## config.mk

```make
export PLATFORM = ihp-sg13g2
export DESIGN_NAME = i4001_rom
export DESIGN_NICKNAME = d
export VERILOG_FILES = /design/src/rtl/i4001_rom.sv
export SDC_FILE = /design/constraint.sdc
export NUM_CORES = 2
export LEC_CHECK = 0
export BUFFER_PORTS_ARGS = -buffer_cell sg13g2_buf_4
export CAP_MARGIN = 0
export CELL_PAD_IN_SITES_DETAIL_PLACEMENT = 1
export CELL_PAD_IN_SITES_GLOBAL_PLACEMENT = 1
export CORE_MARGIN = 24
export CORE_UTILIZATION = 25
export CTS_BUF_LIST = sg13g2_buf_4 sg13g2_buf_8
export CTS_CLUSTER_DIAMETER = 60
export DETAILED_ROUTE_END_ITERATION = 12
export PLACE_DENSITY_LB_ADDON = 0.2
export SLEW_MARGIN = 10
export SYNTH_ARGS = -nofsm -noshare
export SYNTH_HDL_FRONTEND = slang
export SYNTH_SLANG_ARGS = --single-unit
```

## constraint.sdc

```tcl
create_clock -name clk -period 2.2 [get_ports clk]
set_input_delay 0.22 -clock clk [delete_from_list [all_inputs] [get_ports clk]]
set_output_delay 0.22 -clock clk [all_outputs]
set_load 0.05 [all_outputs]
```

## src/rtl/i4001_rom.sv

```systemverilog
// ---------------------------------------------------------------------------
// i4001_rom -- one MCS-4 program ROM chip with its 4-bit I/O port.
//
// Follows the i4004 8-phase instruction cycle (A1 A2 A3 M1 M2 X1 X2 X3)
// using the CPU sync strobe. It captures the 12-bit address a nibble at a
// time from the CPU data bus. When the chip number in A3 matches, it returns
// the addressed byte as two nibbles in M1 and M2. It also decodes SRC chip
// selection and the WRR / RDR port instructions.
//
// Ports
//   clk        system clock
//   rst_n      asynchronous active-low reset
//   sync       CPU sync, high during X3
//   cm_rom     CPU ROM command line
//   dbus_in    CPU-to-memory data bus nibble
//   dbus_out   memory-to-CPU data bus nibble (0 when not driving)
//   dbus_oe    dbus_out is valid and must be merged onto the bus
//   prog_we    program-load write strobe
//   prog_addr  program-load byte address
//   prog_data  program-load byte
//   io_in      external port inputs, returned by RDR
//   io_out     port output latch, written by WRR
// ---------------------------------------------------------------------------
module i4001_rom #(
    parameter logic [3:0] CHIP_ID   = 4'h0,
    parameter string      INIT_FILE = ""
) (
    input  logic       clk,
    input  logic       rst_n,
    input  logic       sync,
    input  logic       cm_rom,
    input  logic [3:0] dbus_in,
    output logic [3:0] dbus_out,
    output logic       dbus_oe,
    input  logic       prog_we,
    input  logic [7:0] prog_addr,
    input  logic [7:0] prog_data,
    input  logic [3:0] io_in,
    output logic [3:0] io_out
);

    typedef enum logic [3:0] {
        PH_UNSYNC,
        PH_A1,
        PH_A2,
        PH_A3,
        PH_M1,
        PH_M2,
        PH_X1,
        PH_X2,
        PH_X3
    } phase_t;

    localparam logic [3:0] OPA_WRR = 4'h2;
    localparam logic [3:0] OPA_RDR = 4'hA;

    phase_t     phase_reg;
    phase_t     phase_next;

    logic [3:0] addr_lo_reg;
    logic [3:0] addr_hi_reg;
    logic       selected_reg;
    logic       io_instr_reg;
    logic [3:0] opa_reg;
    logic       src_sel_reg;
    logic [3:0] io_out_reg;
    logic [7:0] rom_q_reg;

    logic [7:0] mem [0:255];

    // A sync seen anywhere other than X3 aborts the cycle in progress.
    logic       resync;
    logic       wrr_hit;
    logic       rdr_hit;

    assign resync  = sync && (phase_reg != PH_X3);
    assign wrr_hit = io_instr_reg && (opa_reg == OPA_WRR) && src_sel_reg;
    assign rdr_hit = io_instr_reg && (opa_reg == OPA_RDR) && src_sel_reg;

    // -----------------------------------------------------------------------
    // Array contents: zero at elaboration, never touched by reset.
    // -----------------------------------------------------------------------
    initial begin
        for (int i = 0; i < 256; i++) begin
            mem[i] = 8'h00;
        end
    end

    // -----------------------------------------------------------------------
    // Phase sequencing
    // -----------------------------------------------------------------------
    always_comb begin
        phase_next = phase_reg;
        if (sync) begin
            phase_next = PH_A1;
        end else begin
            case (phase_reg)
                PH_UNSYNC: phase_next = PH_UNSYNC;
                PH_A1:     phase_next = PH_A2;
                PH_A2:     phase_next = PH_A3;
                PH_A3:     phase_next = PH_M1;
                PH_M1:     phase_next = PH_M2;
                PH_M2:     phase_next = PH_X1;
                PH_X1:     phase_next = PH_X2;
                PH_X2:     phase_next = PH_X3;
                PH_X3:     phase_next = PH_A1;
                default:   phase_next = PH_UNSYNC;
            endcase
        end
    end

    // -----------------------------------------------------------------------
    // Control state: address capture, chip match, I/O decode, port latch
    // -----------------------------------------------------------------------
    always_ff @(posedge clk or negedge rst_n) begin
        if (!rst_n) begin
            phase_reg    <= PH_UNSYNC;
            addr_lo_reg  <= 4'h0;
            addr_hi_reg  <= 4'h0;
            selected_reg <= 1'b0;
            io_instr_reg <= 1'b0;
            opa_reg      <= 4'h0;
            src_sel_reg  <= 1'b0;
            io_out_reg   <= 4'h0;
        end else begin
            phase_reg <= phase_next;

            case (phase_reg)
                PH_A1: addr_lo_reg  <= dbus_in;
                PH_A2: addr_hi_reg  <= dbus_in;
                PH_A3: selected_reg <= cm_rom && (dbus_in == CHIP_ID);
                PH_M1: io_instr_reg <= cm_rom;
                PH_M2: opa_reg      <= dbus_in;
                PH_X2: begin
                    // An aborted cycle must not alter port or SRC state.
                    if (!sync) begin
                        if (cm_rom && !io_instr_reg) begin
                            src_sel_reg <= (dbus_in == CHIP_ID);
                        end
                        if (wrr_hit) begin
                            io_out_reg <= dbus_in;
                        end
                    end
                end
                default: ;
            endcase

            // Clearing on resync takes priority over the captures above, so
            // a sync landing in A3 or M1 cannot leave a stale drive armed.
            if (resync) begin
                selected_reg <= 1'b0;
                io_instr_reg <= 1'b0;
            end
        end
    end

    // -----------------------------------------------------------------------
    // Program array: write port for program load, registered read issued at
    // the end of A3 for every cycle. A read and a write to the same address
    // in the same clock return the old byte.
    // -----------------------------------------------------------------------
    always_ff @(posedge clk) begin
        if (prog_we) begin
            mem[prog_addr] <= prog_data;
        end
        if (phase_reg == PH_A3) begin
            rom_q_reg <= mem[{addr_hi_reg, addr_lo_reg}];
        end
    end

    // -----------------------------------------------------------------------
    // Bus drive: only M1/M2 (instruction return) and X2 (RDR) ever drive,
    // so at most one nibble source is active in any phase.
    // -----------------------------------------------------------------------
    always_comb begin
        dbus_out = 4'h0;
        dbus_oe  = 1'b0;
        case (phase_reg)
            PH_M1: begin
                if (selected_reg) begin
                    dbus_out = rom_q_reg[7:4];
                    dbus_oe  = 1'b1;
                end
            end
            PH_M2: begin
                if (selected_reg) begin
                    dbus_out = rom_q_reg[3:0];
                    dbus_oe  = 1'b1;
                end
            end
            PH_X2: begin
                if (rdr_hit) begin
                    dbus_out = io_in;
                    dbus_oe  = 1'b1;
                end
            end
            default: ;
        endcase
    end

    assign io_out = io_out_reg;

endmodule

```

# Yosys cells after proc, flatten, opt, wreduce, memory -nomap -nowiden
# Memories as Yosys holds them, arrays and structs flattened. A register that Yosys moved wholly into a read port is not among the register bits.
# Cells that the tools add are included.
# Widths: inputs -> output; s select.
totals:
  ff_bits: 23
  mem_bits_rw: 2048
  rom_bits: 64
  inputBits: 29
  elab_cells: 48
  n_memories: 2
classes:
  eq_ne: 9
  n_mux: 14
  bitwise_logic: 1
  reduce_logical: 14
memory_table:
  columns: ["name", "words", "word_bits", "rd", "rd_ports_with_merged_regs", "write_ports", "line_no", "rtl"]
  rows:
  - ["mem", 256, 8, 1, 1, 1, "69", "logic [7:0] mem [0:255];"]
  - ["(name not given)", 16, 4, 1, 0, 0, "97", "case (phase_reg)"]
op_table:
  columns: ["op", "count"]
  rows:
  - ["$mux 4", 4]
  - ["$eq 4x2->1 const B", 3]
  - ["$eq 4x3->1 const B", 3]
  - ["$pmux 4 s3", 1]
  - ["$mux 1", 8]
  - ["$logic_and 1x1->1", 7]
  - ["$reduce_and 3->1", 2]
  - ["$eq 4x1->1 const B", 1]
  - ["$eq 4x4->1 const B", 1]
  - ["$logic_not 4->1", 1]
  - ["$ne 4x4->1 const B", 1]
  - ["$reduce_bool 2->1", 2]
  - ["$pmux 1 s2", 1]
  - ["$reduce_or 2->1", 1]
  - ["$logic_not 1->1", 1]
  - ["$not 1->1", 1]

# Longest topological paths before layout
depth:
  depth_word: 5
  ltp_mapped: 12

# Worst setup path before layout
# Ideal clock, no wire load.
synth_path:
  kind: "reg-to-reg"
  from: "reg addr_lo_reg[2]"
  to: "reg rom_q_reg[3] (read register of mem)"
  t_arrival_ns: 1.302
  required_ns: 2.069
  setup_slack_ns: 0.767
  stages_incl_launch_ff: 10
  path_buffers: 4
  synth_period_minus_slack_ns: 1.433
  cell_sequence: "dfrbpq_1 -> buf_16 -> buf_16 -> buf_8 -> buf_8 -> mux4_1 -> mux4_1 -> a221oi_1 -> or4_1 -> nand4_1"
synth_lines:
  columns: ["item", "line_no", "rtl"]
  rows:
  - ["start, declared", "60", "logic [3:0] addr_lo_reg;"]
  - ["start signal, assigned", "129", "PH_A1: addr_lo_reg <= dbus_in;"]
  - ["end, declared", "67", "logic [7:0] rom_q_reg;"]

==> summary by stage <==
Status
The flow ran to the end, but the final reports show violations. The final reports fail on fanout limit.

Setup path
The endpoint type of the worst setup path is a register. STA puts the critical path data required time at 2670 ps. STA classifies the critical path startpoint as a register. In this run the worst path has a maximum fanout of 8. At the worst endpoint, the arrival time is 2610 ps.

The path type of the worst setup path is reg -> reg.

Global routing
Entering global routing, the biggest net connects 17 pins. The number of global-route vias before repair is 68200. The total global routing track utilization is 0.0753. The number of antenna violations at the first check in global routing is 17.

After global routing the overflow that remains totals 0. The global-route wire length before repair is 664 mm.

Die
The width of the die is 897 um. 38 I/O pins were placed. The number of cell rows is 223. The core region is 0.715 mm2.

The initial utilization of the core area, before any placement, comes to 0.252. The die height is between 800 and 900 um. The inserted tap cell count is 0.

The floorplan step defined a die boundary enclosing 0.804 mm2.

Timing
Counting I/O delays and the setup requirement, the final critical path takes 2140 ps. The slew at the pin closest to its max-slew limit is 546 ps. The number of pins with negative max-slew slack in the final report is 0. Setup repair after global routing could not meet its margin everywhere.

The number of setup violations in the final report is 0. Based on the critical path, the design can be clocked at up to 467 MHz. The normalized max-slew margin is 0.782. In the finished design, the share of the clock period the worst path needs comes to 0.973. Adding up every negative setup slack in the final design gives 0 ps. The worst clock skew is 25.3 ps. The max-fanout violation count is 4. The final number of hold-violating endpoints is 0.

The worst slack on hold paths is 204 ps.

Detailed routing
The total vias in the final route is around 61000. The post-detailed-route via-to-cell ratio is 6.05. After detailed routing, the number of remaining DRC violations is 0. After detailed routing, the average wire length per cell comes to 48.3 um. The first-pass detailed-route iteration total is 5. The violation count after the first detailed-route iteration is ~2600.

The total wire length is roughly 480 mm. The detail route stage leaves a number of antenna-violating nets equal to 0.

Layout
The register with the most flip-flops in the layout has 2048 of them. The number of fill cells is 48000. The design area is 0.213 mm2. The fraction of layout instances using a drive strength above 1 is 0.137.

The relative area change from synthesis to final layout is 18.4%. The net count of the finished layout is 9768.

Clocking
The buffer type at the clock tree root is sg13g2_buf_8. CTS saw 2079 sinks. In this run, CTS created clock tree buffers numbering 435. The clock latency of the later-clocked register in the worst-skew pair is ~600 ps.

The clock tree from TritonCTS is built. In this run the deepest clock path goes through 4 buffers. The clock tree synthesis step divided the H-tree into 6 levels. The clock input transition at the sequential cells of the worst setup and hold paths is 30 ps.

Placement
Once detailed placement completed, the half-perimeter wirelength came to around 370 mm. Port buffering added 37 buffers. The instance area at placement is 0.199 mm2.

The global placement routability congestion is 0.465.

Synth
The number of distinct library cell variants in the gate-level netlist after synthesis is 38. The mean area per synthesized cell is between 20 and 30 um2. The total of flip-flops plus latches after synthesis is 2079.

The biggest area consumer among synthesized cells is sg13g2_dfrbpq_1. The synthesized netlist occupies a cell area of between 0.15 and 0.2 mm2. The post-synthesis cell count is between 6000 and 7000.

By area the synthesized netlist is led by sg13g2_dfrbpq_1 (57%), sg13g2_mux2_1 (22%), sg13g2_mux4_1 (11%), sg13g2_buf_8 (1.7%), sg13g2_buf_2 (1.3%). For this run, the number of Yosys warnings is 1. Of the synthesized area, sequential elements account for 0.566. Of the post-synthesis cell area, the dominant cell type holds 0.566.

Job
Max-cap violations in this run came to 0.

Pwr
In this run the power density over the cells is 508 mW/mm2. Across the VDD grid, the largest voltage drop is between 0.015 and 0.02 V. The leakage power total is 32.0 uW.

Hold path
The class of the worst hold path is in -> reg.
worst max-delay path: stages, from the launching register on:
cell,delay [ps]
sg13g2_dfrbpq_2,230
sg13g2_buf_16,110
sg13g2_buf_16,90
sg13g2_buf_8,100
sg13g2_buf_4,160
sg13g2_mux4_1,340
sg13g2_o21ai_1,190
sg13g2_nand3b_1,130
sg13g2_buf_4,100
sg13g2_a221oi_1,400
sg13g2_o21ai_1,130
through the flow:
| stage | setup WS [ps] | util | instances | total power, uW |
|---|---|---|---|---|
| 2_1_floorplan | 767 | - | 8741 | 70900 |
| 3_3_place_gp | -307 | 0.278 | 9279 | 78700 |
| 3_5_place_dp | -263 | 0.278 | 9279 | 78700 |
| 4_1_cts | 2.11 | 0.298 | 10000 | 109000 |
| 5_1_grt | -60.7 | 0.298 | 10000 | 112000 |
| 6_report | 60.1 | 0.298 | 10000 | 108000 |
area by class of cell:
| cell class | instances | area (um2) | area share |
|---|---|---|---|
| Antenna cell | 2 | 10.9 | 0.0000510 |
| Clock buffer | 512 | 12100 | 0.0566 |
| Clock inverter | 203 | 1540 | 0.00724 |
| Inverter | 18 | 105 | 0.000493 |
| Multi-Input combinational cell | 3771 | 68200 | 0.320 |
| Sequential cell | 2079 | 102000 | 0.477 |
| Tie cell | 2056 | 14900 | 0.0700 |
| Timing Repair Buffer | 1378 | 14600 | 0.0684 |
what timing repair did:
| item | 4_1_cts | 5_1_grt |
|---|---|---|
| pin swaps | 11 | 23 |
| setup buffers | 2 | 4 |
| endpoints found under the hold margin | 124 | 1 |
| endpoints found under the setup margin | 13 | 13 |
| hold buffers | 18 | 1 |
| resized for setup | 39 | 67 |
layer usage:
metal   global-route usage  up-vias  routed length [um]
Metal5            0.000162        -                 655
Metal4            0.000774       30                5130
Metal3               0.132      558              231000
Metal2               0.171    29100              247000
Metal1                   -    30900                   -
cells in the final DEF, fill, tap and decap left out, types with 143 or more instances in the layout:
| master | synthesis | routed |
|---|---|---|
| sg13g2_buf_8 | 127 | 645 |
| sg13g2_buf_2 | 254 | 372 |
| sg13g2_nand2b_1 | 145 | 143 |
| sg13g2_nand2_1 | 169 | 166 |
| sg13g2_tiehi | 1 | 2056 |
| sg13g2_o21ai_1 | 161 | 161 |
| sg13g2_nor2_1 | 277 | 272 |
| sg13g2_dfrbpq_1 | 2079 | 2075 |
| sg13g2_buf_1 | 281 | 681 |
| sg13g2_mux4_1 | 505 | 505 |
| sg13g2_mux2_1 | 2139 | 2133 |
| sg13g2_buf_4 | 140 | 163 |
where the power goes:
| group | internal, uW | switching, uW | total (uW) |
|---|---|---|---|
| clock network | 17500 | 12400 | 30000 |
| logic | 12600 | 11200 | 23800 |
| registers | 53800 | 743 | 54500 |
| total | 83900 | 24300 | 108000 |
kinds of logic (layout without fill, tap and decap cells):
logic type,count (synthesis),in the layout,share of synthesized area
muxes,2644,2644,0.322
AOI/OAI and AO/OA,317,317,0.0182
xor gates and xnor gates,3,3,0.000242
and+or+nand+nor,807,807,0.0373
buffers and inverters,835,2111,0.0564
other,1,2058,0.0000403
DFF,2079,2079,0.566
Yosys cell counts, drive strengths merged:
cell type,number
a221oi,48
a21o,11
mux2,2139
nand4,15
o21ai,161
a22oi,54
mux4,505
or3,4
nand2,170
nor2b,21
and4,2
nor4,12
and3,5
nand3b,8
tiehi,1
xnor2,1
inv,18
nand2b,145
a21oi,43
nor3,27
or4,6
or2,17
and2,23
nand3,66
dfrbpq,2079
buf,817
xor2,2
nor2,286
final timing paths:
| kind | cells after the start | end | startpoint | slack (ps) |
|---|---|---|---|---|
| max | 10 | rom_q_reg[4] | addr_lo_reg[2] | 60 |
| min | 5 | mem[202][5] | prog_addr[7] | 200 |
| max reg2reg | 10 | rom_q_reg[4] | addr_lo_reg[2] | 60 |
| min reg2reg | 2 | selected_reg | selected_reg | 290 |
| max in group asynchronous | 3 | addr_lo_reg[2] | rst_n | 1440 |
| min in group asynchronous | 3 | phase_reg[1] | rst_n | 430 |
(Power assumes the default switching activity.)
